==> src/rtl/switch_conditioner.sv <==
// ---------------------------------------------------------------------------
// switch_conditioner
//
// Cleans up raw board slide switches before they reach the cycled displayer
// core. Each channel passes through a two-flop synchronizer and then a
// debounce counter. The output level changes only after the synchronized
// input has disagreed with it for DB_CYCLES consecutive cycles. Single-cycle
// rise and fall pulses are registered at the same edge as the level change.
//
// Optional feature, selected with the macro SW_TOGGLE_EN:
//   defined   - sw_toggle[i] inverts at every edge that raises sw_rise[i].
//               This turns a momentary key into a latched enable.
//   undefined - sw_toggle is tied to zero and no toggle registers exist.
//
// Parameters:
//   WIDTH        number of independent switch channels (>= 1)
//   FREQ         clk frequency in Hz
//   DEBOUNCE_MS  required stable time in milliseconds
//
// Ports:
//   clk        in   1      system clock, rising edge
//   rst        in   1      asynchronous active-low reset
//   sw_in      in   WIDTH  raw asynchronous switch levels
//   sw_level   out  WIDTH  debounced, synchronized level
//   sw_rise    out  WIDTH  one-cycle pulse on a level 0->1 change
//   sw_fall    out  WIDTH  one-cycle pulse on a level 1->0 change
//   sw_toggle  out  WIDTH  per-channel toggle state (zero unless SW_TOGGLE_EN)
// ---------------------------------------------------------------------------
module switch_conditioner #(
    parameter int WIDTH       = 2,
    parameter int FREQ        = 25_000_000,
    parameter int DEBOUNCE_MS = 10
) (
    input  logic             clk,
    input  logic             rst,
    input  logic [WIDTH-1:0] sw_in,
    output logic [WIDTH-1:0] sw_level,
    output logic [WIDTH-1:0] sw_rise,
    output logic [WIDTH-1:0] sw_fall,
    output logic [WIDTH-1:0] sw_toggle
);

    // A very slow clock or a zero stable time would give a count of 0.
    // Clamp it to 1 so the level still changes after one stable cycle.
    localparam int DB_RAW    = FREQ / 1000 * DEBOUNCE_MS;
    localparam int DB_CYCLES = (DB_RAW < 1) ? 1 : DB_RAW;
    localparam int CNT_W     = $clog2(DB_CYCLES + 1);

    // The counter reaches this value on the last mismatching cycle and
    // then clears, so it can never wrap.
    localparam logic [CNT_W-1:0] CNT_MAX = CNT_W'(DB_CYCLES - 1);

    logic [WIDTH-1:0]            s1;
    logic [WIDTH-1:0]            s2;
    logic [WIDTH-1:0][CNT_W-1:0] cnt;
    logic [WIDTH-1:0][CNT_W-1:0] cnt_nxt;
    logic [WIDTH-1:0]            level_nxt;
    logic [WIDTH-1:0]            rise_nxt;
    logic [WIDTH-1:0]            fall_nxt;

    // Two-stage synchronizer. Only s2 may be used downstream. s1 is allowed
    // to go metastable and gets a full cycle to settle.
    always_ff @(posedge clk or negedge rst) begin
        if (!rst) begin
            s1 <= '0;
            s2 <= '0;
        end else begin
            s1 <= sw_in;
            s2 <= s1;
        end
    end

    // Per-channel debounce decision. Any cycle where s2 agrees with the
    // current level clears the count, so a bounce inside the window forces
    // a full restart. When the count is already at its maximum and s2 still
    // disagrees, the level takes the value of s2. The matching edge pulse is
    // produced in the same cycle, so it lines up with the new level.
    always_comb begin
        level_nxt = sw_level;
        rise_nxt  = '0;
        fall_nxt  = '0;
        cnt_nxt   = '0;
        for (int i = 0; i < WIDTH; i++) begin
            if (s2[i] != sw_level[i]) begin
                if (cnt[i] == CNT_MAX) begin
                    level_nxt[i] = s2[i];
                    rise_nxt[i]  = s2[i];
                    fall_nxt[i]  = ~s2[i];
                end else begin
                    cnt_nxt[i] = cnt[i] + 1'b1;
                end
            end
        end
    end

    // Debounce state and registered outputs. The pulses are registered here
    // so that they can never glitch on their way to the displayer.
    always_ff @(posedge clk or negedge rst) begin
        if (!rst) begin
            cnt      <= '0;
            sw_level <= '0;
            sw_rise  <= '0;
            sw_fall  <= '0;
        end else begin
            cnt      <= cnt_nxt;
            sw_level <= level_nxt;
            sw_rise  <= rise_nxt;
            sw_fall  <= fall_nxt;
        end
    end

`ifdef SW_TOGGLE_EN
    // Latched toggle. It flips at the same edge that raises sw_rise, so each
    // change of the toggle appears in the same cycle as its rise pulse.
    always_ff @(posedge clk or negedge rst) begin
        if (!rst) begin
            sw_toggle <= '0;
        end else begin
            sw_toggle <= sw_toggle ^ rise_nxt;
        end
    end
`else
    // Feature disabled: the toggle output is held at zero.
    assign sw_toggle = '0;
`endif

endmodule

==> config.mk <==
export PLATFORM = ihp-sg13g2
export DESIGN_NAME = switch_conditioner
export DESIGN_NICKNAME = d
export VERILOG_FILES = /design/src/rtl/switch_conditioner.sv
export SDC_FILE = /design/constraint.sdc
export NUM_CORES = 1
export LEC_CHECK = 0
export BUFFER_PORTS_ARGS = -buffer_cell sg13g2_buf_2
export CAP_MARGIN = 20
export CORE_AREA = 30 30 125 128
export CTS_CLUSTER_SIZE = 5
export DETAILED_ROUTE_END_ITERATION = 12
export DIE_AREA = 0 0 155 158
export PLACE_DENSITY = 0.6
export SYNTH_ARGS = -nofsm -noshare
export SYNTH_HDL_FRONTEND = slang
export SYNTH_SLANG_ARGS = --single-unit
==> constraint.sdc <==
create_clock -name clk -period 1.4 [get_ports clk]
set_clock_uncertainty 0.05 [all_clocks]
set_input_delay 0.14 -clock clk [delete_from_list [all_inputs] [get_ports clk]]
set_output_delay 0.14 -clock clk [all_outputs]
set_load 0.1 [all_outputs]
* Yosys cells after proc, flatten, opt, wreduce, memory -nomap -nowiden
Index checks and enable logic that the tools add are counted.
** Storage, ports and cells
- Flip-flop bits (word level) :: 46
- Word-level logic and storage cells :: 30
- Input bits :: 4
** Cells by class
- Equal/unequal tests :: 4
- Add/subtract/negate cells :: 2
- Bitwise logic cells :: 2
- Mux-type cells :: 12
- Reductions and logical operators :: 2
** Operators with widths (count)
- 18-bit 2-to-1 mux :: 4
- 18-bit by 1-bit adder with 18-bit output, second input constant :: 2
- 18-bit == test, second input constant :: 2
- 1-bit 2-to-1 mux :: 8
- 2-bit AND reduction :: 2
- 1-bit != test :: 2
- 1-bit inverter :: 2

* Logic depth before layout (Yosys ltp)
Gate-level depths: netlist of the first run.
- Depth after elaboration :: 3
- Mapped depth :: 6
- Gate-level depth less buffers :: 4

* Worst setup path after synthesis of the first run
Ideal clock, no wire load.
- Path kind :: reg-to-reg
- Start :: register sw_level[1]
- End :: register cnt[19] (netlist bit)
- Library setup time :: 0.124 ns
- Required time :: 1.226 ns
- Stages on the path, launching flop included :: 5
- Slack :: 0.196 ns
- Path buffers :: 1
- Arrival :: 1.031 ns
- Path through :: dfrbpq_1 -> nor2b_1 -> nor2_1 -> buf_1 -> nor2_1
** RTL lines
- start, declared :: RTL line 37 : output logic [WIDTH-1:0] sw_level,
- start signal, assigned :: RTL line 106 : sw_level <= level_nxt;
- end signal, assigned :: RTL line 105 : cnt <= cnt_nxt;
- end, declared :: RTL line 55 : logic [WIDTH-1:0][CNT_W-1:0] cnt;

==> results of run 1 <==
==> worst paths after layout <==
kind | cells after the start | start | endpoint
max | 4 | cnt[27] | cnt[35]
min | 1 | rst | cnt[11]
max reg2reg | 4 | cnt[27] | cnt[35]
min reg2reg | 0 | s1[1] | s2[1]
max in group asynchronous | 3 | rst | cnt[32]
min in group clk | 0 | s1[1] | s2[1]
==> critical path, stage by stage (launching register included) <==
cell	delay, ps
sg13g2_dfrbpq_1	230
sg13g2_nand4_1	250
sg13g2_nor4_2	250
sg13g2_mux2_1	210
sg13g2_nor4_1	120
==> per-stage QoR <==
step           instance area [um2]  hold slack [ps]
6_report                      4270              117
3_3_place_gp                  4090              134
5_1_grt                       4270             96.0
4_1_cts                       4270              103
3_5_place_dp                  4090              134
2_1_floorplan                 3950              122
==> sequential cells by signal, summed over array words and instances (netlist names) <==
name	count
s1	2
sw_rise	2
cnt	36
s2	2
sw_fall	2
sw_level	2
==> area by class of cell <==
cell class / count / share of cell area, %
clock buffer: 9 / 3.06
clock inverter: 2 / 0.255
timing repair buffer: 29 / 6.17
tie: 2 / 0.340
sequential: 46 / 52.8
multi-input combinational: 142 / 35.9
inverter: 11 / 1.40
==> metal layers <==
metal   share of wire [%]  up-vias  wire length [um]
Metal2                 59      649              3070
Metal1                  -      814                 -
Metal3                 41        7              2130
Metal4               0.91        0                48
Metal5                  0        -                 0
==> power breakdown <==
part,switching [W],internal (W)
combinational,0.0000447,0.0000217
clock,0.000266,0.000240
sequential,0.0000115,0.00179
==> cell usage after synthesis <==
| master | instances |
|---|---|
| sg13g2_nand2b_1 | 2 |
| sg13g2_buf_2 | 3 |
| sg13g2_nand2_1 | 8 |
| sg13g2_and3_1 | 1 |
| sg13g2_o21ai_1 | 2 |
| sg13g2_a21oi_1 | 3 |
| sg13g2_nor4_2 | 2 |
| sg13g2_and4_1 | 3 |
| sg13g2_and2_1 | 4 |
| sg13g2_nand4_1 | 9 |
| sg13g2_nor2b_1 | 2 |
| sg13g2_buf_4 | 2 |
| sg13g2_mux2_1 | 4 |
| sg13g2_tielo | 1 |
| sg13g2_or3_1 | 2 |
| sg13g2_a21o_1 | 1 |
| sg13g2_nor2_1 | 32 |
| sg13g2_xnor2_1 | 22 |
| sg13g2_buf_1 | 5 |
| sg13g2_nor3_1 | 12 |
| sg13g2_nor4_1 | 13 |
| sg13g2_nand3_1 | 8 |
| sg13g2_inv_1 | 11 |
| sg13g2_dfrbpq_1 | 46 |
| sg13g2_xor2_1 | 9 |
| sg13g2_or4_1 | 3 |
==> cell families (layout without fill, tap and decap cells) <==
kind of cell,count (synthesis),in the layout
AOI/OAI and AO/OA,6,6
DFF,46,46
xor gates and xnor gates,31,31
and+or+nand+nor,101,101
buffers and inverters,21,51
muxes,4,4
other,1,2
==> timing repair <==
| item | CTS | global route |
|---|---|---|
| hold buffers | 2 | 0 |
| endpoints found under the hold margin | 2 | 0 |
| setup buffers | 0 | 0 |
==> qor.json, run 1 <==
{
  "status": "finished, final reports clean",
  "final_cell_mix": "sg13g2_dfrbpq_1, sg13g2_nor2_1, sg13g2_xnor2_1",
  "top_level_ports": 12,
  "synth_warnings": 1,
  "clock-sinks": 46,
  "holdCritPathClass": "in -> async",
  "number_of_buffers_created_by_cts": 9,
  "multiInputGateArea_mm2": 0.00153,
  "post-place-ws_ps": 137,
  "floorplan.tapcells": 0,
  "grt_antenna_before_repair": 0,
  "post-route-period-util_pct": 89.6,
  "worst_setup_start_kind": "register",
  "clk_pin_slew_worst_paths_ps": 40,
  "clk_root_buffer_cell": "sg13g2_buf_4",
  "dieHeight_um": 158,
  "cts_htree_levels": 3,
  "report.final.hold_viol_count": 0,
  "synthDominantAreaCellType": "sg13g2_dfrbpq_1",
  "final_cells": 241,
  "setup_viol_count_final": 0,
  "drv_slew": 0,
  "r2r_slack_ps": 150,
  "critical_path_class": "reg -> reg",
  "core.rowCount": 25,
  "use_metal4_pct": 0,
  "syn_to_final_growth_pct": 8.09,
  "synth_mux_area_share_pct": 1.84,
  "pins_over_their_fanout_limit": 0,
  "cp-end-kind": "register",
  "simple_logic_cell_fraction_of_the_synthesized_area_pct": 24.1,
  "remaining_antenna_violation_count_after_routing": 0,
  "grt_pass1_vias": 1488,
  "fin_setup_tns_ps": 0,
  "drt-wirelength-per-cell_um": 21.8,
  "ctsResizeCount": 0,
  "maxCapViolations": 0,
  "grt_use_metal3_pct": 5.02,
  "overflow": 0,
  "avgSynthCellArea_um2": 18.8,
  "path_max_fanout": 4,
  "power.leakage_nw": 307,
  "firstDrtPassIters": 4,
  "ys_seq_area_share_pct": 57.1,
  "sum_of_routed_wire_length_over_all_layers_um": 5250,
  "antennaDiodeCount": 0,
  "vdd.ir_drop.worst_uv": 4090,
  "dp_cells": 228,
  "period_minus_slack_ps": 1250,
  "maxClockFrequency_mhz": 797,
  "drt_iter0_markers": 68,
  "largest_cells_by_area_after_synthesis": "sg13g2_dfrbpq_1, sg13g2_xnor2_1, sg13g2_nor2_1",
  "clk-insertion-delay-late_ps": 230,
  "floorplan.die.width_um": 155,
  "synthXorXnorAreaFrac_pct": 11.4,
  "dieArea_mm2": 0.0245,
  "cts_buffer_depth": 2,
  "core_area_mm2": 0.00894,
  "final_common_cell": "sg13g2_dfrbpq_1",
  "first_pass_grt_wire_length_um": 8650,
  "cp_data_arrival_time_ps": 1290,
  "most_utilized_layer_in_the_global_route_result": "Metal2",
  "largest_net_degree_at_the_start_of_global_routing": 9,
  "grt_util_all_layers_pct": 3.18,
  "synth_comb_area_leader": "simple AND/OR/NAND/NOR gates",
  "routed_via_density": 6.10,
  "final.fill_count": 520,
  "seqCellArea_mm2": 0.00225,
  "tritoncts": "done",
  "design.final.nets": 245,
  "finish.utilization_pct": 47.7,
  "postSynthCellCount": 210,
  "drt_drc_violations_left": 0,
  "initial_core_util_pct": 44.2,
  "synth_cell_area_mm2": 0.00395,
  "gp_congestion": 0.490,
  "crit_required_ps": 1430,
  "worst_pin_slew_ps": 237,
  "pwr_density_cell_mw_per_mm2": 556,
  "rsz_0062_raised_after_global_routing": "no",
  "worst_slack_ps": 146,
  "port_buffers": 9,
  "use_metal2_pct": 8.04,
  "power.total_w": 0.00237,
  "hpwlAfterDp_um": 3970,
  "ys_ff_latch": 46,
  "synth.top_cell.area_share_pct": 57.1,
  "synth_cell_types": 26,
  "synth-compound-area-share_pct": 1.47,
  "max-slew-margin-rel_pct": 90.5,
  "route.vias.total": 1470,
  "drive_above_1_share_pct": 9.13
}
Note: power is estimated with default switching activity, not from simulation.
==> run 2: changes to the inputs <==
- CELL_PAD_IN_SITES_DETAIL_PLACEMENT: default -> 1
- CELL_PAD_IN_SITES_GLOBAL_PLACEMENT: default -> 1
- PLACE_DENSITY: 0.6 -> 0.71
==> run 2 against run 1 <==
Sequential power about the same. Final cell count is 0.41% higher. Clock-buffer cell count unchanged. Final area decreased by 0.13%. Global-route usage grew 0.37 points. Non-clock buffer count rose by 1. Register-to-register slack got worse by 20 ps. Flip-flop and latch count unchanged. First-iteration DRC count is 5.9% lower. Largest cell class unchanged. Highest routed layer unchanged.
==> qor.json, run 2 (synthesis gave the netlist of run 1 again) <==
{
  "remaining_antenna_violation_count_after_routing": {"value": 0, "change": "unchanged"},
  "overflow": {"value": 0, "change": "unchanged"},
  "setup_viol_count_final": {"value": 0, "change": "unchanged"},
  "cp_slowest_cell": "sg13g2_or4_1",
  "dieArea": {"value": 0.0245, "unit": "mm2", "change": "unchanged"},
  "clk_root_buffer_cell": "sg13g2_buf_4",
  "post-route-period-util": {"value": 91.0, "unit": "%", "change": "+1.4 points"},
  "design.final.nets": {"value": 246, "change": "+0.41%"},
  "pins_over_their_fanout_limit": {"value": 0, "change": "unchanged"},
  "capture_point_of_the_worst_reg_to_reg_path": "cnt[31]",
  "hpwlAfterDp": {"value": 4460, "unit": "um", "change": "+12%"},
  "maxClockFrequency": {"value": 785, "unit": "MHz", "change": "-1.5%"},
  "top_level_ports": {"value": 12, "change": "unchanged"},
  "grt_antenna_before_repair": {"value": 0, "change": "unchanged"},
  "final_cell_mix": "sg13g2_dfrbpq_1, sg13g2_nor2_1, sg13g2_xnor2_1",
  "dr_wl_metal3": {"value": 2260, "unit": "um", "change": "+6.4%"},
  "core_area": {"value": 0.00894, "unit": "mm2", "change": "unchanged"},
  "drv_slew": {"value": 0, "change": "unchanged"},
  "drt_iter0_markers": {"value": 64, "change": "-5.9%"},
  "top_layer": "Metal4",
  "worst_setup_start_kind": "register",
  "floorplan.tapcells": {"value": 0, "change": "unchanged"},
  "clk-insertion-delay-late": {"value": 230, "unit": "ps", "change": "about the same"},
  "fin_setup_tns": {"value": 0, "unit": "ps", "change": "unchanged"},
  "rsz_0062_raised_after_global_routing": "no",
  "largest_register_ff_count": {"value": 36, "change": "unchanged"},
  "fraction_of_power_consumed_by_the_clock_network": {"value": 21.4, "unit": "%", "change": "about the same"},
  "firstDrtPassIters": {"value": 4, "change": "unchanged"},
  "critPathBufInv": {"value": 1, "change": "+1"},
  "route.vias.total": {"value": 1471, "change": "+0.068%"},
  "crit_path_cell_trace": "nand4_1 -> buf_1 -> or4_1 -> or3_1 -> a21oi_1",
  "floorplan.die.width": {"value": 155, "unit": "um", "change": "unchanged"},
  "maxCapViolations": {"value": 0, "change": "unchanged"},
  "report.final.hold_viol_count": {"value": 0, "change": "unchanged"},
  "clock-sinks": {"value": 46, "change": "unchanged"},
  "final_common_cell": "sg13g2_dfrbpq_1",
  "sum_of_routed_wire_length_over_all_layers": {"value": 5700, "unit": "um", "change": "+8.7%"},
  "drive_above_1_share": {"value": 9.50, "unit": "%", "change": "+0.38 points"},
  "max-slew-margin-rel": {"value": 90.6, "unit": "%", "change": "about the same"},
  "route.layer.metal2.wl": {"value": 3420, "unit": "um", "change": "+11%"},
  "number_of_buffers_created_by_cts": {"value": 9, "change": "unchanged"},
  "cpLargestDelayFamily": "simple AND/OR/NAND/NOR gates",
  "critical_path_class": "reg -> reg",
  "holdCritPathClass": "in -> async",
  "largest_net_degree_at_the_start_of_global_routing": {"value": 9, "change": "unchanged"},
  "clk_pin_slew_worst_paths": {"value": 40, "unit": "ps", "change": "about the same"},
  "finish.utilization": {"value": 47.7, "unit": "%", "change": "-0.061 points"},
  "period_minus_slack": {"value": 1270, "unit": "ps", "change": "+19.4 ps"},
  "cp-end-kind": "register",
  "cts.repair_timing.setup_buffer_count": {"value": 0, "change": "unchanged"},
  "p_seq_share": {"value": 75.9, "unit": "%", "change": "about the same"},
  "first_pass_grt_wire_length": {"value": 9740, "unit": "um", "change": "+13%"},
  "initial_core_util": {"value": 44.2, "unit": "%", "change": "unchanged"},
  "path_max_fanout": {"value": 7, "change": "+3"},
  "drt_drc_violations_left": {"value": 0, "change": "unchanged"},
  "grt_util_all_layers": {"value": 3.54, "unit": "%", "change": "+0.37 points"},
  "top_register": "cnt",
  "ctsResizeCount": {"value": 0, "change": "unchanged"},
  "worst_pin_slew": {"value": 235, "unit": "ps", "change": "-2.14 ps"},
  "gp_congestion": {"value": 0.488, "change": "-0.39%"},
  "startpoint_of_the_worst_register_to_register_path": "cnt[19]",
  "cp_slowest_stage_delay": {"value": 260, "unit": "ps", "change": "about the same"},
  "antennaDiodeCount": {"value": 0, "change": "unchanged"},
  "core.rowCount": {"value": 25, "change": "unchanged"},
  "pwr_density_cell": {"value": 557, "unit": "mW/mm2", "change": "about the same"},
  "power.leakage": {"value": 284, "unit": "nW", "change": "-7.7%"},
  "crit_required": {"value": 1450, "unit": "ps", "change": "+20 ps"},
  "metal4WireLength": {"value": 19, "unit": "um", "change": "-60%"},
  "tritoncts": "done",
  "cts_htree_levels": {"value": 3, "change": "unchanged"},
  "port_buffers": {"value": 9, "change": "unchanged"},
  "power.combinational.fraction": {"value": 2.7, "unit": "%", "change": "about the same"},
  "status": "finished, final reports clean",
  "cts_buffer_depth": {"value": 2, "change": "unchanged"},
  "dieHeight": {"value": 158, "unit": "um", "change": "unchanged"},
  "drt-wirelength-per-cell": {"value": 23.6, "unit": "um", "change": "+8.2%"},
  "routed_via_density": {"value": 6.08, "change": "-0.35%"},
  "final.fill_count": {"value": 606, "change": "+17%"},
  "r2r_cells": {"value": 5, "change": "+1"},
  "internal_power": {"value": 0.00205, "unit": "W", "change": "about the same"},
  "sw_frac_of_total": {"value": 13.6, "unit": "%", "change": "+0.044 points"},
  "power.total": {"value": 0.00237, "unit": "W", "change": "about the same"},
  "cp_data_arrival_time": {"value": 1320, "unit": "ps", "change": "+30 ps"},
  "vdd.ir_drop.worst": {"value": 3350, "unit": "uV", "change": "-18%"},
  "grt_pass1_vias": {"value": 1649, "change": "+11%"},
  "p_sw": {"value": 0.000323, "unit": "W", "change": "+0.30%"},
  "r2r_slack": {"value": 130, "unit": "ps", "change": "-20 ps"},
  "syn_to_final_growth_pct": 7.95
}
-- run 2: changes by cell type in the layout (fill, tap and decap cells not counted) --
cell | previous run | this run
sg13g2_buf_2 | 10 | 12
sg13g2_buf_8 | 1 | 0
-- run 2: layout make-up --
| type | instances | area [um2] | share of cell area [%] |
|---|---|---|---|
| clock buffer | 9 | 131 | 3.07 |
| clock inverter | 2 | 10.9 | 0.256 |
| multi-input combinational | 142 | 1530 | 36.0 |
| timing repair buffer | 30 | 258 | 6.05 |
| sequential | 46 | 2250 | 52.9 |
| inverter | 11 | 59.9 | 1.41 |
| tie | 2 | 14.5 | 0.341 |
-- run 2: worst reg2reg max path, stage by stage, from the launching register on --
cell and delay [ps]:
sg13g2_dfrbpq_1 230, sg13g2_nand4_1 190, sg13g2_buf_1 190, sg13g2_or4_1 260, sg13g2_or3_1 150, sg13g2_a21oi_1 80
-- run 2: metrics by stage --
step,hold slack (ps),instances,setup slack (ps),instance area [um2]
after CTS,86.1,242,108,4260
after global placement,137,229,160,4090
after global routing,79.5,242,59.6,4260
after detailed placement,140,229,125,4090
final,98.0,242,126,4260
after floorplan,122,211,196,3950
-- run 2: power groups by stage --
stage	Combinational [W]	Clock [W]	Sequential [W]
2_1_floorplan	0.0000315	0	0.00182
3_3_place_gp	0.0000620	0	0.00182
3_5_place_dp	0.0000619	0	0.00182
4_1_cts	0.0000658	0.000531	0.00180
5_1_grt	0.0000723	0.000576	0.00180
6_report	0.0000647	0.000507	0.00180
-- run 2: how the worst max path moves through the flow --
stage          endpoint  cells past startpoint   startpoint  slack [ps]
2_1_floorplan   cnt[19]                      4  sw_level[1]         200
3_3_place_gp    cnt[31]                      5      cnt[19]         160
3_5_place_dp    cnt[31]                      5      cnt[18]         120
4_1_cts         cnt[31]                      5      cnt[19]         110
5_1_grt         cnt[15]                      5       cnt[1]          60
6_report        cnt[31]                      5      cnt[19]         130
-- run 2: timing repair --
action / CTS / global route
hold endpoints to repair: 2 / 0
hold buffers: 2 / 0
endpoints found under the setup margin: 0 / 0
-- run 2: layer usage --
| metal | up-vias | GRT usage [%] |
|---|---|---|
| Metal3 | 4 | 5.37 |
| Metal5 | - | 0 |
| Metal4 | 0 | 0 |
| Metal1 | 820 | - |
| Metal2 | 647 | 9.28 |
==> run 3: changes to the inputs <==
- RECOVER_POWER: default -> 100
==> run 3 against run 2 <==
Combinational power down 2%. Worst setup slack about the same. Register-to-register slack about the same. Global-route usage unchanged. Flip-flop and latch count unchanged. Sequential power about the same. Wire length down 0.33%. Via count down 0.54%. Critical path type unchanged. Largest power group unchanged. Highest routed layer unchanged.
==> qor.json, run 3 (synthesis gave the netlist of run 1 again) <==
{
  "core_area": {"value": 0.00894, "unit": "mm2", "change": "unchanged"},
  "cts_hold_buf": {"value": 2, "change": "unchanged"},
  "final_common_cell": "sg13g2_dfrbpq_1",
  "largest_register_ff_count": {"value": 36, "change": "unchanged"},
  "gp_congestion": {"value": 0.488, "change": "unchanged"},
  "setup_viol_count_final": {"value": 0, "change": "unchanged"},
  "largest_net_degree_at_the_start_of_global_routing": {"value": 9, "change": "unchanged"},
  "floorplan.die.width": {"value": 155, "unit": "um", "change": "unchanged"},
  "pwr_density_cell": {"value": 560, "unit": "mW/mm2", "change": "+0.61%"},
  "pins_over_their_fanout_limit": {"value": 0, "change": "unchanged"},
  "placed_area": {"value": 0.00409, "unit": "mm2", "change": "unchanged"},
  "path_max_fanout": {"value": 7, "change": "unchanged"},
  "syn_to_final_growth_pct": 7.22,
  "first_pass_grt_wire_length": {"value": 9740, "unit": "um", "change": "unchanged"},
  "dr_wl_metal3": {"value": 2240, "unit": "um", "change": "-1.2%"},
  "ctsResizeCount": {"value": 0, "change": "unchanged"},
  "cts_buffer_depth": {"value": 2, "change": "unchanged"},
  "remaining_antenna_violation_count_after_routing": {"value": 0, "change": "unchanged"},
  "holdCritPathClass": "reg -> reg",
  "top_level_ports": {"value": 12, "change": "unchanged"},
  "route.layer.metal2.wl": {"value": 3440, "unit": "um", "change": "+0.47%"},
  "maxCapViolations": {"value": 0, "change": "unchanged"},
  "cp_slowest_stage_delay": {"value": 260, "unit": "ps", "change": "about the same"},
  "critPathBufInv": {"value": 1, "change": "unchanged"},
  "clk-insertion-delay-late": {"value": 230, "unit": "ps", "change": "about the same"},
  "hpwlAfterDp": {"value": 4460, "unit": "um", "change": "unchanged"},
  "finish.utilization": {"value": 47.4, "unit": "%", "change": "-0.32 points"},
  "power.leakage": {"value": 284, "unit": "nW", "change": "about the same"},
  "top_register": "cnt",
  "number_of_buffers_created_by_cts": {"value": 9, "change": "unchanged"},
  "post-route-period-util": {"value": 91.0, "unit": "%", "change": "about the same"},
  "critical_path_class": "reg -> reg",
  "cpLargestDelayFamily": "simple AND/OR/NAND/NOR gates",
  "vdd.ir_drop.worst": {"value": 3350, "unit": "uV", "change": "about the same"},
  "dieArea": {"value": 0.0245, "unit": "mm2", "change": "unchanged"},
  "final_cell_mix": "sg13g2_dfrbpq_1, sg13g2_nor2_1, sg13g2_buf_1",
  "initial_core_util": {"value": 44.2, "unit": "%", "change": "unchanged"},
  "port_buffers": {"value": 9, "change": "unchanged"},
  "routed_via_density": {"value": 6.05, "change": "-0.54%"},
  "cts.repair_timing.setup_buffer_count": {"value": 0, "change": "unchanged"},
  "drt_drc_violations_left": {"value": 0, "change": "unchanged"},
  "crit_required": {"value": 1450, "unit": "ps", "change": "about the same"},
  "route.vias.total": {"value": 1463, "change": "-0.54%"},
  "floorplan.tapcells": {"value": 0, "change": "unchanged"},
  "cp_slowest_cell": "sg13g2_or4_1",
  "firstDrtPassIters": {"value": 4, "change": "unchanged"},
  "sum_of_routed_wire_length_over_all_layers": {"value": 5680, "unit": "um", "change": "-0.33%"},
  "report.final.hold_viol_count": {"value": 0, "change": "unchanged"},
  "metal4WireLength": {"value": 12, "unit": "um", "change": "-37%"},
  "maxClockFrequency": {"value": 785, "unit": "MHz", "change": "about the same"},
  "cts_htree_levels": {"value": 3, "change": "unchanged"},
  "max-slew-margin-rel": {"value": 82.9, "unit": "%", "change": "-7.7 points"},
  "antennaDiodeCount": {"value": 0, "change": "unchanged"},
  "cp-end-kind": "register",
  "overflow": {"value": 0, "change": "unchanged"},
  "design.final.nets": {"value": 246, "change": "unchanged"},
  "period_minus_slack": {"value": 1270, "unit": "ps", "change": "-0.0780 ps"},
  "grt_pass1_vias": {"value": 1649, "change": "unchanged"},
  "crit_path_cell_trace": "nand4_1 -> buf_1 -> or4_1 -> or3_1 -> a21oi_1",
  "rsz_0062_raised_after_global_routing": "no",
  "clk_root_buffer_cell": "sg13g2_buf_4",
  "core.rowCount": {"value": 25, "change": "unchanged"},
  "worst_pin_slew": {"value": 428, "unit": "ps", "change": "+193 ps"},
  "dieHeight": {"value": 158, "unit": "um", "change": "unchanged"},
  "grt_util_all_layers": {"value": 3.54, "unit": "%", "change": "unchanged"},
  "drt-wirelength-per-cell": {"value": 23.5, "unit": "um", "change": "-0.33%"},
  "clk_pin_slew_worst_paths": {"value": 40, "unit": "ps", "change": "about the same"},
  "fin_setup_tns": {"value": 0, "unit": "ps", "change": "unchanged"},
  "drive_above_1_share": {"value": 4.96, "unit": "%", "change": "-4.5 points"},
  "cp_data_arrival_time": {"value": 1320, "unit": "ps", "change": "about the same"},
  "drv_slew": {"value": 0, "change": "unchanged"},
  "clock-sinks": {"value": 46, "change": "unchanged"},
  "status": "finished, final reports clean",
  "design_area_final": {"value": 0.00423, "unit": "mm2", "change": "-0.68%"},
  "grt_antenna_before_repair": {"value": 0, "change": "unchanged"},
  "drt_iter0_markers": {"value": 54, "change": "-16%"},
  "worst_setup_start_kind": "register",
  "fin_hold_ws": {"value": 149, "unit": "ps", "change": "+51.3 ps"},
  "tritoncts": "done"
}
## run 3: metal layers
layer | global-route usage, % | share of wire (%)
Metal3 | 5.37 | 39
Metal5 | 0 | 0
Metal2 | 9.28 | 60
Metal4 | 0 | 0.21
## run 3: power breakdown
group / internal [W] / switching, W / total, W
Combinational: 0.0000188 / 0.0000447 / 0.0000635
Sequential: 0.00179 / 0.0000113 / 0.00180
Clock: 0.000240 / 0.000267 / 0.000507
## run 3: final cells by class
cell class / count / area (um2)
clock buffers: 9 / 131
clock inverters: 2 / 10.9
fillers: 614 / 4700
inverters: 11 / 59.9
multi-input cells: 142 / 1520
flip-flops and latches: 46 / 2250
tie cells: 2 / 14.5
repair buffers: 30 / 240
## run 3: final timing paths
path,depth (start not counted),slack [ps],from,to
hold reg to reg,0,150,s1[1],s2[1]
hold / removal,0,150,s1[1],s2[1]
setup reg to reg,5,130,cnt[19],cnt[31]
min in group asynchronous,1,170,rst,s1[0]
max in group asynchronous,3,620,rst,cnt[25]
setup / recovery,5,130,cnt[19],cnt[31]
## run 3: per-stage QoR
stage               setup WS [ps]  power, W  std cells
CTS                           108   0.00240        242
detailed placement            125   0.00189        229
global route                 59.6   0.00245        242
finish                        126   0.00237        242
floorplan                     196   0.00185        211
global placement              160   0.00188        229
